[src/rtl/approx_mult_pipe.sv]
// approx_mult_pipe: two-stage valid/ready unsigned multiplier.
// Each transaction selects an exact, truncated or OR-compressed product.
// A wrapping counter tracks how many products have been delivered.
module approx_mult_pipe #(
  parameter int unsigned WIDTH = 8,
  parameter int unsigned K     = 4,
  parameter int unsigned CNT_W = 16
) (
  input  logic                 clk,
  input  logic                 rst,
  input  logic                 in_valid,
  output logic                 in_ready,
  input  logic [WIDTH-1:0]     x,
  input  logic [WIDTH-1:0]     y,
  input  logic [1:0]           mode,
  output logic                 out_valid,
  input  logic                 out_ready,
  output logic [2*WIDTH-1:0]   z,
  output logic [1:0]           out_mode,
  output logic [CNT_W-1:0]     op_count
);

  typedef enum logic [1:0] {
    MODE_EXACT = 2'b00,
    MODE_TRUNC = 2'b01,
    MODE_ORC   = 2'b10,
    MODE_RSVD  = 2'b11
  } mode_e;

  logic                 s1_valid;
  logic [WIDTH-1:0]     s1_x;
  logic [WIDTH-1:0]     s1_y;
  logic [1:0]           s1_mode;

  logic                 s2_free;
  logic                 s1_free;

  logic [2*WIDTH-1:0]   exact;
  logic [2*WIDTH-1:0]   hi_sum;
  logic [2*WIDTH-1:0]   low_or;
  logic [2*WIDTH-1:0]   term;
  logic [2*WIDTH-1:0]   prod;

  // Handshake flow control: a stage is free when empty or draining this cycle
  always_comb begin
    s2_free  = !out_valid || out_ready;
    s1_free  = !s1_valid || s2_free;
    in_ready = s1_free;
  end

  // Product from S1 operands. Columns >= K are summed exactly; columns < K are
  // collected as a per-column OR, one bit per column, so no carries arise there.
  always_comb begin
    exact  = (2*WIDTH)'(s1_x) * (2*WIDTH)'(s1_y);
    hi_sum = '0;
    low_or = '0;
    term   = '0;
    for (int unsigned i = 0; i < WIDTH; i++) begin
      for (int unsigned j = 0; j < WIDTH; j++) begin
        term = (2*WIDTH)'(s1_x[i] & s1_y[j]) << (i + j);
        if (i + j >= K) begin
          hi_sum = hi_sum + term;
        end else begin
          low_or = low_or | term;
        end
      end
    end
    case (mode_e'(s1_mode))
      MODE_TRUNC: prod = hi_sum;
      MODE_ORC:   prod = hi_sum | low_or;
      default:    prod = exact;
    endcase
  end

  // S1: capture operands on input handshake, otherwise empty out when drained
  always_ff @(posedge clk or posedge rst) begin
    if (rst) begin
      s1_valid <= 1'b0;
      s1_x     <= '0;
      s1_y     <= '0;
      s1_mode  <= '0;
    end else if (s1_free) begin
      s1_valid <= in_valid;
      if (in_valid) begin
        s1_x    <= x;
        s1_y    <= y;
        s1_mode <= mode;
      end
    end
  end

  // S2: load product from S1 when free; z/out_mode hold while stalled
  always_ff @(posedge clk or posedge rst) begin
    if (rst) begin
      out_valid <= 1'b0;
      z         <= '0;
      out_mode  <= '0;
    end else if (s2_free) begin
      out_valid <= s1_valid;
      if (s1_valid) begin
        z        <= prod;
        out_mode <= s1_mode;
      end
    end
  end

  // Delivered-product counter, wraps naturally at 2^CNT_W
  always_ff @(posedge clk or posedge rst) begin
    if (rst) begin
      op_count <= '0;
    end else if (out_valid && out_ready) begin
      op_count <= op_count + CNT_W'(1);
    end
  end

endmodule
[config.mk]
export PLATFORM = ihp-sg13g2
export DESIGN_NAME = approx_mult_pipe
export DESIGN_NICKNAME = d
export VERILOG_FILES = /design/src/rtl/approx_mult_pipe.sv
export SDC_FILE = /design/constraint.sdc
export NUM_CORES = 1
export LEC_CHECK = 0
export BUFFER_PORTS_ARGS = -buffer_cell sg13g2_buf_2
export CAP_MARGIN = 20
export CORE_MARGIN = 20
export CORE_UTILIZATION = 65
export CTS_CLUSTER_SIZE = 6
export DETAILED_ROUTE_END_ITERATION = 12
export GPL_ROUTABILITY_DRIVEN = 0
export GPL_TIMING_DRIVEN = 1
export PLACE_DENSITY = 0.86
export SLEW_MARGIN = 30
export SYNTH_ARGS = -nofsm -noshare
export SYNTH_HDL_FRONTEND = slang
export SYNTH_SLANG_ARGS = --single-unit
export TNS_END_PERCENT = 20
[constraint.sdc]
create_clock -name clk -period 4.1 [get_ports clk]
set_input_delay 0.82 -clock clk [delete_from_list [all_inputs] [get_ports clk]]
set_output_delay 0.82 -clock clk [all_outputs]
set_load 0.02 [all_outputs]
* Yosys cells after proc, flatten, opt, wreduce, memory -nomap -nowiden *
Cells that the tools add are included.

operators by class
  equal/unequal tests = 2
  bitwise operators = 74
  add/subtract/negate cells = 54
  $mul = 1
  multiplexer cells = 1
  reduce and logical (&&, ||, !) cells = 7

operators by type and width
  operator                                        number
  adder 16 bit                                    8
  adder 16 x 9 -> 16 bit                          6
  adder 16 x 10 -> 16 bit                         5
  adder 16 x 7 -> 16 bit                          5
  adder 16 x 8 -> 16 bit                          5
  adder 16 x 11 -> 16 bit                         4
  AND 1 bit                                       64
  adder 16 x 12 -> 16 bit                         3
  adder 16 x 6 -> 16 bit                          3
  adder 16 x 5 -> 16 bit                          2
  one-hot mux 16 bit (2 select lines)             1
  adder 15 x 6 -> 16 bit                          1
  adder 16 x 1 -> 16 bit (second input constant)  1
  adder 16 x 13 -> 16 bit                         1
  adder 16 x 14 -> 16 bit                         1
  multiplier 8 x 8 -> 16 bit                      1
  OR 16 x 4 -> 16 bit                             1
  adder 14 x 5 -> 15 bit                          1
  adder 13 x 9 -> 14 bit                          1
  adder 12 x 8 -> 13 bit                          1
  adder 11 x 7 -> 12 bit                          1
  OR 4 bit                                        3
  adder 10 x 6 -> 11 bit                          1
  adder 9 x 5 -> 10 bit                           1
  other kinds (14)                                18

word-level totals
  input bits = 22
  word-level logic and storage cells = 147
  register bits = 54
  output and inout port bits = 36

* Logic depth before layout (Yosys ltp) *
Gate-level depths: netlist of the first run.

  depth after elaboration = 56
  mapped depth = 20
  depth with buffers taken out = 16

* Worst setup path after synthesis of the first run *
Ideal clock, no wire load.

  kind = reg-to-reg
  start point = reg s1_x[4]
  end point = reg z[12]
  stages on the path, launching flop included = 18
  path buffers = 1
  required time = 3.973 ns
  arrival = 2.377 ns
  setup time = 0.127 ns
  path slack = 1.596 ns
  period minus slack after synthesis = 2.504 ns
  cell sequence = dfrbpq_1 -> buf_16 -> and2_1 -> xnor2_1 -> xnor2_1 -> xnor2_1 -> xor2_1 -> nand2b_1 -> mux2_1 -> nor4_2 -> xor2_1 -> o21ai_1 -> a21oi_1 -> o21ai_1 -> or2_1 -> nand4_1 -> xnor2_1 -> o21ai_1

on the way
  word-level cells in the longest chain between the ends = 35
  elaborated cells on any way between the ends = 43
  classes of those cells = add/sub: 32; mul: 1; mux: 1; bitwise: 9

RTL lines
  what                                     line  RTL
  start, declared                          31    logic [WIDTH-1:0] s1_x;
  start signal, assigned                   79    s1_x <= '0;
  start signal, assigned                   85    s1_x <= x;
  AND 1 bit                                60    term = (2*WIDTH)'(s1_x[i] & s1_y[j]) << (i + j);
  adder 16 x 5 -> 16 bit                   62    hi_sum = hi_sum + term;
  adder 16 x 6 -> 16 bit                   62
  adder 16 x 7 -> 16 bit                   62
  adder 16 x 8 -> 16 bit                   62
  adder 16 x 9 -> 16 bit                   62
  adder 16 x 10 -> 16 bit                  62
  adder 16 x 11 -> 16 bit                  62
  [... 14 more ...]                        -
  adder 16 x 12 -> 16 bit                  62
  adder 16 bit                             62
  adder 16 x 14 -> 16 bit                  62
  adder 16 bit                             62
  adder 16 x 9 -> 16 bit                   62
  adder 16 bit (6 in a row)                62
  OR 16 x 4 -> 16 bit                      70    MODE_ORC: prod = hi_sum | low_or;
  one-hot mux 16 bit (2 select lines) (*)  68    case (mode_e'(s1_mode))
  end signal, assigned                     101   z <= prod;
  end, declared                            18    output logic [2*WIDTH-1:0] z,

Mark *: on every way between the ends. The rest lies on a longest branch, timed or not.
A chain may end at the register's enable or synchronous reset.

* Worst setup path after layout of the first run *
  start point = reg s1_y[4]
  end point = reg z[15]

on the way
  word-level cells in the longest chain between the ends = 56
  elaborated cells on any way between the ends = 64
  classes of those cells = add/sub: 53; mul: 1; mux: 1; bitwise: 9

RTL lines
  what                                     line  RTL
  start, declared                          32    logic [WIDTH-1:0] s1_y;
  start signal, assigned                   86    s1_y <= y;
  AND 1 bit                                60
  adder 5 x 6 -> 7 bit                     62
  adder 7 x 7 -> 8 bit                     62
  adder 8 x 8 -> 9 bit                     62
  adder 9 x 5 -> 10 bit                    62
  adder 10 x 6 -> 11 bit                   62
  adder 11 x 7 -> 12 bit                   62
  adder 12 x 8 -> 13 bit                   62
  [... 35 more ...]                        -
  adder 16 x 12 -> 16 bit                  62
  adder 16 bit                             62
  adder 16 x 14 -> 16 bit                  62
  adder 16 bit                             62
  adder 16 x 9 -> 16 bit                   62
  adder 16 bit (6 in a row)                62
  OR 16 x 4 -> 16 bit                      70
  one-hot mux 16 bit (2 select lines) (*)  68

Marks and branches as above.

==> metrics.md, run 1 <==
| Metric | Value |
|---|---|
| Net count, final | 1,002 |
| TritonCTS clock tree | built |
| Most used DFF post-synth | dfrbpq_1 |
| Pins Over Slew Limit | 0 |
| Post-synth cell types | 41 |
| Synth cell count leaders | nand2_1 (138), xnor2_1 (111), o21ai_1 (98), nor2_1 (77), a21oi_1 (59) |
| Worst VDD drop | 6480 µV |
| DRT Wirelength | 23.2 mm |
| WHS | 288 ps |
| Pins over their fanout limit | 0 |
| Hold WC Path Type | flop to flop |
| Final min period | 3150 ps |
| Rows | 34 |
| Metal4 wire len | between 1 and 1.5 mm |
| Num CTS Buffers | 9 |
| CTS Sinks | 54 |
| 1st-iter DRT viols | 370 |
| Synthesized net count | 943 |
| Slew HR | 85.0% |
| Worst-skew pair later-pin latency | 240 ps |
| Synth top area cells | dfrbpq_1 (23%), xnor2_1 (14%), nand2_1 (8.6%), o21ai_1 (7.6%), xor2_1 (5.1%) |
| Clk buf depth | 2 |
| Synth top area share | 22.6% |
| #FFs+latches synth | 54 |
| Sequential fraction of the synthesis area | around 23% |
| Leakage power | 0.380 µW |
| Critical path arrival | between 3000 and 4000 ps |
| Pwr/cell area | 323 nW/µm² |
| Crit Path Class | flop to flop |
| Antenna cells | 0 |
| IO Pins | 58 |
| Clk root buf | buf_4 |
| RSZ-0062 raised after global routing | false |
| CP Launch Type | flop |
| Vias per cell | 6.61 |
| Count leader, synth | nand2_1 |
| All-layer global routing usage | 10.0% |
| Initial Util | 68.0% |
| Cells after Synth | 921 |
| H-tree depth | 3 |
| Metal2 Wirelength | 12.3 mm |
| Syn-to-layout area delta | 1.86% |
| Fillers | 934 |
| Critical path capture point type | flop |
| Global-route wire length before repair | around 37 mm |
| Status | finished clean |
| Total global routing overflow | 0 |
| Number of remaining DRC errors | 0 |
| Post-CTS Resized | 0 |
| CP max FO | 8 |
| Req. time, crit path | 4190 ps |
| CORE AREA | 17,200 µm² |
| First-pass detailed-route iteration total | 5 |
| CTS Hold Bufs | 0 |
| Clk pin slew, worst setup/hold paths | 50 ps |
| Die X | 174 µm |
| Max Fclk | between 300 and 400 MHz |
| Share of cells above drive strength 1 | 9.29% |
| Mean post-synth cell area | 12.7 µm² |
| Largest net degree at the start of global routing | 9 |
| Post-DP HPWL | 19.2 mm |
| Die area | 30,300 µm² |
| Final Hold Vio Count | 0 |
| Final setup vio count | 0 |
| Top cell type by total area after synthesis | dfrbpq_1 |
| Die Span Y | roughly 170 µm |
| Routed Antenna Nets | 0 |
| # Post-CTS Setup Buffers | 0 |
| Antenna violations before repair | 0 |
| Cell area after synthesis | roughly 12,000 µm² |
| TNS Setup | 0 ps |
| WL Metal3 | about 9.5 mm |
| Port bufs | 57 |
| Num tapcells | 0 |
| Vias in the first global route | 5,919 |
| DR vias | about 6,500 |
| Tcrit/Tclk final | between 70% and 80% |
| YS warnings | 1 |
| Clk_skew | 4.77 ps |
| Worst slew pin tran | 375 ps |
| Maxcap violations | 0 |
| WL/cell | about 24 µm |
| Fin util | 69.2% |
## final cells by class
class / count / area [µm²] / share of cell area [%]
clock buffer: 9 / 131 / 1.10
clock inverter: 2 / 10.9 / 0.0913
inverter: 33 / 181 / 1.52
multi-input combinational: 771 / 8040 / 67.5
sequential: 54 / 2650 / 22.2
timing repair buffer: 111 / 911 / 7.64
## power by group
group | internal, µW | switching, µW
sequential | 884 | 68.2
combinational | 1100 | 1600
clock | 82.7 | 118
## final timing paths
path	start	endpoint	slack (ps)	cells after the start
max in group asynchronous	rst	z[2]	2650	4
min reg2reg	op_count[15]	op_count[15]	290	1
max	s1_y[4]	z[15]	950	17
min	op_count[15]	op_count[15]	290	1
max reg2reg	s1_y[4]	z[15]	950	17
min in group asynchronous	rst	op_count[15]	890	2
## cells in the final DEF, fill, tap and decap left out, types with 10 or more instances in the layout
| cell type | instances |
|---|---|
| buf_2 | 58 |
| nand2b_1 | 22 |
| buf_1 | 53 |
| a22oi_1 | 24 |
| or2_1 | 15 |
| nor3_1 | 18 |
| o21ai_1 | 98 |
| a21o_1 | 21 |
| a21oi_1 | 59 |
| nor2_1 | 77 |
| nand2_2 | 10 |
| xnor2_1 | 111 |
| nand2_1 | 138 |
| mux2_1 | 28 |
| nand4_1 | 15 |
| xor2_1 | 41 |
| inv_1 | 34 |
| and2_1 | 27 |
| nand3_1 | 19 |
| a221oi_1 | 11 |
| dfrbpq_1 | 54 |
## registers in the layout, indices dropped and copies added (netlist names)
name and flops:
s1_y 8, s1_x 8, out_valid 1, s1_mode 2, s1_valid 1, op_count 16, out_mode 2, z 16
## logic make-up after synthesis
| logic type | Yosys count | share of synthesized area (%) |
|---|---|---|
| AOI/OAI and AO/OA | 217 | 18.5 |
| xor gates and xnor gates | 152 | 18.9 |
| buffers and inverters | 96 | 8.68 |
| DFF | 54 | 22.6 |
| muxes | 28 | 4.34 |
| and+or+nand+nor | 374 | 27.0 |
## routing by layer
layer / vias to the layer above / share of wire [%] / global-route usage, %
Metal1: 3247 / - / -
Metal3: 265 / 41 / 14.5
Metal5: - / 0.013 / 0
Metal4: 2 / 6.2 / 0.281
Metal2: 2965 / 53 / 26.8
## worst max-delay path, stage by stage, from the launching register on
cell      delay, ps
dfrbpq_1        300
buf_1           230
nand2_1         130
xnor2_1         160
xnor2_1         180
xnor2_1         140
xor2_1          220
nand2b_1        180
mux2_1          200
nor4_2          130
xor2_1          270
a21oi_2         140
o21ai_1         110
and2_1          110
o21ai_1         140
o21ai_1         130
nand3_1          90
a221oi_1        160
## per-stage QoR
| step | setup slack [ps] | instances | total power [µW] | cell area [µm²] |
|---|---|---|---|---|
| 2_1_floorplan | 1600 | 921 | 3150 | 11700 |
| 3_3_place_gp | 1070 | 969 | 3550 | 11800 |
| 3_5_place_dp | 1010 | 969 | 3610 | 11800 |
| 4_1_cts | 976 | 980 | 3820 | 11900 |
| 5_1_grt | 644 | 980 | 4140 | 11900 |
| 6_report | 954 | 980 | 3840 | 11900 |
No activity file was read; power rests on OpenSTA's default activity.
==> inputs of run 2 (changes only) <==
--- a/config.mk
+++ b/config.mk
@@ -8,12 +8,12 @@
 export BUFFER_PORTS_ARGS = -buffer_cell sg13g2_buf_2
 export CAP_MARGIN = 20
 export CORE_MARGIN = 20
-export CORE_UTILIZATION = 65
+export CORE_UTILIZATION = 63
 export CTS_CLUSTER_SIZE = 6
 export DETAILED_ROUTE_END_ITERATION = 12
 export GPL_ROUTABILITY_DRIVEN = 0
 export GPL_TIMING_DRIVEN = 1
-export PLACE_DENSITY = 0.86
+export PLACE_DENSITY = 0.83
 export SLEW_MARGIN = 30
 export SYNTH_ARGS = -nofsm -noshare
 export SYNTH_HDL_FRONTEND = slang
==> constraint.sdc (replaced) <==
create_clock -name clk -period 3.05 [get_ports clk]
set_input_delay 0.61 -clock clk [delete_from_list [all_inputs] [get_ports clk]]
set_output_delay 0.61 -clock clk [all_outputs]
set_load 0.02 [all_outputs]
==> run 2 against run 1 <==
Hold slack is essentially flat. Maximum frequency rose by 8.6%. Via count rose by 0.79%. Clock-buffer cell count is the same. Clock power up 34%. Largest cell class unchanged.
==> metrics.md, run 2 (synthesis results as in run 1) <==
| Metric | Value |
|---|---|
| Crit-path most repeated cell | o21ai_1 |
| Max stage delay cell, worst path | dfrbpq_2 (was dfrbpq_1) |
| Vias in the first global route | 5,981 (was 5,919) |
| Worst Setup EP | z[15] (unchanged) |
| Most frequent cells in the layout | nand2_1 (135), xnor2_1 (111), o21ai_1 (98) (was nand2_1 (138), xnor2_1 (111), o21ai_1 (98)) |
| All-layer global routing usage | 9.83% (was 10.0%) |
| CORE AREA | 18,000 µm² (was 17,200 µm²) |
| Pins over their fanout limit | 0 (unchanged) |
| DRT Wirelength | 23.5 mm (was 23.2 mm) |
| Clk buf depth | 2 (unchanged) |
| Largest net degree at the start of global routing | 9 (unchanged) |
| Worst path cell trace | buf_2 > buf_1 > a22oi_1 > o21ai_1 > inv_2 > xnor2_1 > xnor2_1 > buf_2 > nand2b_1 > or2_1 > nand2b_1 > nor2_2 > a21oi_2 > o21ai_1 > and2_1 > o21ai_1 > buf_1 > nand2_1 > nand3_1 > a221oi_1 (was buf_1 > nand2_1 > xnor2_1 > xnor2_1 > xnor2_1 > xor2_1 > nand2b_1 > mux2_1 > nor4_2 > xor2_1 > a21oi_2 > o21ai_1 > and2_1 > o21ai_1 > o21ai_1 > nand3_1 > a221oi_1) |
| Metal3 Use GR | 14.4% (was 14.5%) |
| 1st-iter DRT viols | 352 (was 370) |
| Maxcap violations | 0 (unchanged) |
| CP Launch Type | flop (unchanged) |
| WHS | 288 ps (about the same) |
| Max Fclk | 345 MHz (was 318 MHz) |
| Slew HR | 85.2% (was 85.0%) |
| Levels on crit path | 20 (was 17) |
| Status | finished clean (unchanged) |
| Commonest non-fill, non-tap cell in the layout | nand2_1 (unchanged) |
| Total global routing overflow | 0 (unchanged) |
| CTS Hold Bufs | 0 (unchanged) |
| Rows | 35 (was 34) |
| Worst VDD drop | 14,900 µV (was 6480 µV) |
| Cell Area, Placed | 12,000 µm² (was 11,800 µm²) |
| CTS Sinks | 54 (unchanged) |
| Share of cells above drive strength 1 | 11.1% (was 9.29%) |
| Final setup vio count | 0 (unchanged) |
| Clk root buf | buf_4 (unchanged) |
| CP max FO | 7 (was 8) |
| H-tree depth | 3 (unchanged) |
| IO Pins | 58 (unchanged) |
| R2R Path Start | s1_y[2] (was s1_y[4]) |
| RSZ-0062 raised after global routing | true (was false) |
| Biggest regs | op_count: 16 flops, z: 16 flops (unchanged) |
| Post-DP HPWL | 19.2 mm (about the same) |
| Clk_skew | 9.30 ps (was 4.77 ps) |
| DR vias | 6,530 (was 6,479) |
| FF-to-FF End | z[15] (unchanged) |
| Antenna cells | 0 (unchanged) |
| Syn-to-layout area delta | 5.83% (was 1.86%) |
| Routed Antenna Nets | 0 (unchanged) |
| Buf+Inv Stages, Crit Path | 5 (was 1) |
| Num tapcells | 0 (unchanged) |
| CP startpoint | s1_y[2] (was s1_y[4]) |
| Gr busiest metal | Metal2 (unchanged) |
| FF-to-FF path depth | 20 (was 17) |
| Tcrit/Tclk final | 95.0% (was 76.7%) |
| Die X | 176 µm (was 174 µm) |
| Critical path arrival | 2980 ps (was 3240 ps) |
| Critical path capture point type | flop (unchanged) |
| Die Span Y | 176 µm (was 174 µm) |
| CP delay by family, top | compound AO/OA/AOI/OAI gates (was XOR/XNOR gates) |
| Leakage power | 0.407 µW (was 0.380 µW) |
| WL/cell | 22.7 µm (was 23.7 µm) |
| Post-route cell area | 12,400 µm² (was 11,900 µm²) |
| Num CTS Buffers | 9 (unchanged) |
| First-pass detailed-route iteration total | 4 (was 5) |
| Worst path max stage delay | 240 ps (was 300 ps) |
| Crit Path Class | flop to flop (unchanged) |
| Req. time, crit path | 3130 ps (was 4190 ps) |
| TritonCTS clock tree | built (unchanged) |
| Net count, final | 1,058 (was 1,002) |
| Hold WC Path Type | flop to flop (unchanged) |
| Metal4 global-route usage | 0.0585% (was 0.281%) |
| Global-route wire length before repair | 36.4 mm (was 36.7 mm) |
| Fillers | 956 (was 934) |
| Initial Util | 65.1% (was 68.0%) |
| Final min period | 2900 ps (was 3150 ps) |
| Antenna violations before repair | 0 (unchanged) |
| Clk pin slew, worst setup/hold paths | 50 ps (about the same) |
| Worst-skew pair later-pin latency | 230 ps (was 240 ps) |
| Die area | 31,100 µm² (was 30,300 µm²) |
| Pins Over Slew Limit | 0 (unchanged) |
| Worst slew pin tran | 372 ps (was 375 ps) |
| Reg2reg setup slack | 150 ps (was 950 ps) |
| Port bufs | 57 (unchanged) |
| Number of remaining DRC errors | 0 (unchanged) |
| Pwr/cell area | 439 nW/µm² (was 323 nW/µm²) |
| GR Layer Usage Metal2 | 26.4% (was 26.8%) |
| Final Hold Vio Count | 0 (unchanged) |
| Vias per cell | 6.30 (was 6.61) |
-- run 2: cell count changes in the layout (fill, tap and decap cells not counted), sizes merged --
| cell | before | now |
|---|---|---|
| buf | 120 | 176 |
-- run 2: cell type report --
cell class,count,area (µm²),share of cell area [%]
sequential,54,2650,21.4
clock buffer,9,131,1.05
clock inverter,2,10.9,0.0879
inverter,33,181,1.47
timing repair buffer,167,1340,10.8
multi-input combinational,771,8070,65.1
-- run 2: worst min-delay path by stage --
| stage | cells after the start | slack (ps) | end | start |
|---|---|---|---|---|
| 2_1_floorplan | 1 | 290 | out_valid | s1_valid |
| 3_3_place_gp | 1 | 270 | op_count[15] | op_count[15] |
| 3_5_place_dp | 2 | 280 | z[5] | z[5] |
| 4_1_cts | 2 | 290 | z[5] | z[5] |
| 5_1_grt | 2 | 310 | z[4] | z[4] |
| 6_report | 2 | 290 | z[5] | z[5] |
-- run 2: worst register-to-register path: cells and delay by family (launching register included) --
family / cells / stage delay [ps]
flip-flops: 1 / 240
buffers and inverters: 5 / 610
XOR/XNOR: 2 / 270
AND/OR/NAND/NOR: 7 / 740
AO/OA/AOI/OAI: 6 / 880
-- run 2: per-layer routing --
metal | wire, µm | vias up
Metal1 | - | 3362
Metal2 | 12500 | 2926
Metal3 | 9470 | 238
Metal4 | 1440 | 4
Metal5 | 35 | -
-- run 2: metrics by stage --
stage / setup TNS [ps] / setup WS (ps) / instances / util, % / power [µW]
after floorplan: 0 / 546 / 921 / - / 4230
after global placement: 0 / 181 / 995 / 66.6 / 4810
after detailed placement: 0 / 50.3 / 995 / 66.6 / 4880
after CTS: 0 / 27.4 / 1006 / 67.4 / 5160
after global routing: -102 / -42.0 / 1036 / 68.9 / 5840
final: 0 / 152 / 1036 / 68.9 / 5430
-- run 2: what timing repair did --
| action | CTS | global route |
|---|---|---|
| gates resized for setup | 0 | 15 |
| setup endpoints to repair | 0 | 5 |
| setup buffers | 0 | 30 |
-- run 2: where the power goes --
| part | switching [µW] | internal (µW) |
|---|---|---|
| Sequential | 89.2 | 1190 |
| Combinational | 2230 | 1650 |
| Clock | 157 | 111 |
| Total | 2480 | 2950 |
==> inputs of run 3 (changes only) <==
--- a/config.mk
+++ b/config.mk
@@ -12,7 +12,7 @@
 export CTS_CLUSTER_SIZE = 6
 export DETAILED_ROUTE_END_ITERATION = 12
 export GPL_ROUTABILITY_DRIVEN = 0
-export GPL_TIMING_DRIVEN = 1
+export GPL_TIMING_DRIVEN = 0
 export PLACE_DENSITY = 0.83
 export SLEW_MARGIN = 30
 export SYNTH_ARGS = -nofsm -noshare
==> run 3 against run 2 <==
Critical endpoint is now z[11]. Sequential cell count is the same. Via count grew 5.9%. Largest cell class unchanged. Global-route usage grew 0.97 points. Register-to-register slack lost 50 ps.
==> metrics.md, run 3 (synthesis results as in run 1) <==
| Metric | Value |
|---|---|
| Initial Util | 65.1% (unchanged) |
| Clk_skew | 12.3 ps (was 9.30 ps) |
| CP Launch Type | flop (unchanged) |
| Pwr/cell area | 446 nW/µm² (was 439 nW/µm²) |
| Slew HR | 87.2% (was 85.2%) |
| DR vias | 6,913 (was 6,530) |
| All-layer global routing usage | 10.8% (was 9.83%) |
| Post-route cell area | 13,300 µm² (was 12,400 µm²) |
| Critical path arrival | 3070 ps (was 2980 ps) |
| Worst VDD drop | 7160 µV (was 14,900 µV) |
| Clk pin slew, worst setup/hold paths | 60 ps (was 50 ps) |
| Reg2reg setup slack | 110 ps (was 150 ps) |
| Req. time, crit path | 3180 ps (was 3130 ps) |
| Largest net degree at the start of global routing | 9 (unchanged) |
| Port bufs | 57 (unchanged) |
| IO Pins | 58 (unchanged) |
| Min-Delay Endpoint | z[7] (was z[5]) |
| Critical path capture point type | flop (unchanged) |
| Die Span Y | 176 µm (unchanged) |
| Max Fclk | 340 MHz (was 345 MHz) |
| Max stage delay cell, worst path | dfrbpq_1 (was dfrbpq_2) |
| Antenna violations before repair | 0 (unchanged) |
| Final setup vio count | 0 (unchanged) |
| Vias per cell | 6.31 (was 6.30) |
| Metal4 wire len | 1.89 mm (was 1.44 mm) |
| R2R Path Start | s1_x[2] (was s1_y[2]) |
| Num tapcells | 0 (unchanged) |
| Top Metal Used | Metal5 (unchanged) |
| Num CTS Buffers | 9 (unchanged) |
| Pins Over Slew Limit | 0 (unchanged) |
| H-tree depth | 3 (unchanged) |
| Worst path cell trace | buf_4 > buf_4 > buf_8 > buf_2 > buf_2 > buf_4 > nand3_1 > a21oi_1 > nor2_1 > nor3_2 > xnor2_1 > xnor2_1 > buf_2 > xor2_1 > or2_2 > nand2b_1 > a21oi_2 > buf_2 > or4_2 > nand4_1 > a221oi_1 > a21o_1 (was buf_2 > buf_1 > a22oi_1 > o21ai_1 > inv_2 > xnor2_1 > xnor2_1 > buf_2 > nand2b_1 > or2_1 > nand2b_1 > nor2_2 > a21oi_2 > o21ai_1 > and2_1 > o21ai_1 > buf_1 > nand2_1 > nand3_1 > a221oi_1) |
| Clk buf depth | 2 (unchanged) |
| Most frequent cells in the layout | nand2_1 (128), xnor2_1 (111), buf_1 (110) (was nand2_1 (135), xnor2_1 (111), o21ai_1 (98)) |
| CTS Sinks | 54 (unchanged) |
| Vias in the first global route | 6,282 (was 5,981) |
| Share of cells above drive strength 1 | 15.7% (was 11.1%) |
| Biggest regs | op_count: 16 flops, z: 16 flops (unchanged) |
| First-pass detailed-route iteration total | 7 (was 4) |
| Die X | 176 µm (unchanged) |
| Worst slew pin tran | 320 ps (was 372 ps) |
| Crit Path Class | flop to flop (unchanged) |
| Worst path max stage delay | 190 ps (was 240 ps) |
| Cell Area, Placed | 12,600 µm² (was 12,000 µm²) |
| 1st-iter DRT viols | 442 (was 352) |
| Rows | 35 (unchanged) |
| Final Total Pwr | 5940 µW (was 5430 µW) |
| Pins over their fanout limit | 0 (unchanged) |
| Antenna cells | 0 (unchanged) |
| Total global routing overflow | 0 (unchanged) |
| WL Metal3 | 10.9 mm (was 9.47 mm) |
| Metal2 Wirelength | 13.9 mm (was 12.5 mm) |
| FF-to-FF path depth | 22 (was 20) |
| FF-to-FF End | z[11] (was z[15]) |
| TritonCTS clock tree | built (unchanged) |
| Final WS setup | 106 ps (was 152 ps) |
| Final Hold Vio Count | 0 (unchanged) |
| Worst-skew pair later-pin latency | 240 ps (was 230 ps) |
| CORE AREA | 18,000 µm² (unchanged) |
| Routed Antenna Nets | 0 (unchanged) |
| Hold Path Stages | 2 (unchanged) |
| Buf+Inv Stages, Crit Path | 8 (was 5) |
| Maxcap violations | 0 (unchanged) |
| Global-route wire length before repair | 39.5 mm (was 36.4 mm) |
| Tcrit/Tclk final | 96.5% (was 95.0%) |
| Post-DP HPWL | 21.2 mm (was 19.2 mm) |
| Commonest non-fill, non-tap cell in the layout | nand2_1 (unchanged) |
| Crit-path most repeated cell | buf_2 (was o21ai_1) |
| CP max FO | 8 (was 7) |
| Die area | 31,100 µm² (unchanged) |
| Net count, final | 1,118 (was 1,058) |
| Clk root buf | buf_4 (unchanged) |
| WL/cell | 24.3 µm (was 22.7 µm) |
| Number of remaining DRC errors | 0 (unchanged) |
| WHS | 286 ps (was 288 ps) |
| Hold WC Path Type | flop to flop (unchanged) |
| DRT Wirelength | 26.6 mm (was 23.5 mm) |
| Leakage power | 0.369 µW (was 0.407 µW) |
| Status | finished clean (unchanged) |
| Worst Min Path Start | z[7] (was z[5]) |
| Place WS | -398 ps (was 50.3 ps) |
| Final min period | 2940 ps (was 2900 ps) |
| Syn-to-layout area delta | 13.8% (was 5.83%) |
| TNS Setup | 0 ps (unchanged) |
| CP delay by family, top | buffers and inverters (was compound AO/OA/AOI/OAI gates) |
| RSZ-0062 raised after global routing | true (unchanged) |
==> run 3: cell types whose count changed in the layout (fill, tap and decap cells not counted), sizes merged <==
| cell | before | now |
|---|---|---|
| buf | 176 | 236 |
==> run 3: metrics by stage <==
stage	instances	util, %
3_5_place_dp	1025	69.9
4_1_cts	1053	71.5
3_3_place_gp	978	68.0
5_1_grt	1096	74.1
6_report	1096	74.1
2_1_floorplan	921	-
==> run 3: worst register-to-register path: cells and delay by family (launching register included) <==
kind / cells / stage delay [ps]
buffers and inverters: 8 / 940
flip-flops: 1 / 190
XOR/XNOR: 3 / 500
AO/OA/AOI/OAI: 4 / 510
AND/OR/NAND/NOR: 7 / 710
==> run 3: metal layers <==
layer | vias to the layer above | GRT usage (%)
Metal1 | 3486 | -
Metal2 | 3112 | 28.3
Metal3 | 313 | 16.1
Metal4 | 2 | 0.278
Metal5 | - | 0
==> run 3: worst max-delay path by stage <==
stage / start / end / cells past startpoint
floorplan: s1_x[4] / z[12] / 17
global placement: s1_x[6] / z[12] / 18
detailed placement: s1_x[6] / z[12] / 20
CTS: s1_x[1] / z[14] / 20
global route: s1_x[2] / z[11] / 19
finish: s1_x[2] / z[11] / 22
==> run 3: report_power, final <==
group / switching [µW] / internal, µW
Sequential: 69.1 / 1190
Combinational: 2460 / 1950
Clock: 164 / 111
Total: 2700 / 3250
==> run 3: cell type report <==
type	count	area (µm²)
Multi-Input combinational cell	771	8120
Fill cell	888	4650
Sequential cell	54	2650
Timing Repair Buffer	165	1400
Buffer	62	827
Inverter	33	181
Clock buffer	9	131
Clock inverter	2	10.9
==> run 3: repair_timing <==
item	CTS	global route
setup buffers	17	44
setup endpoints to repair	6	5
gates resized for setup	8	40
hold buffers	0	0
pin swaps	11	39
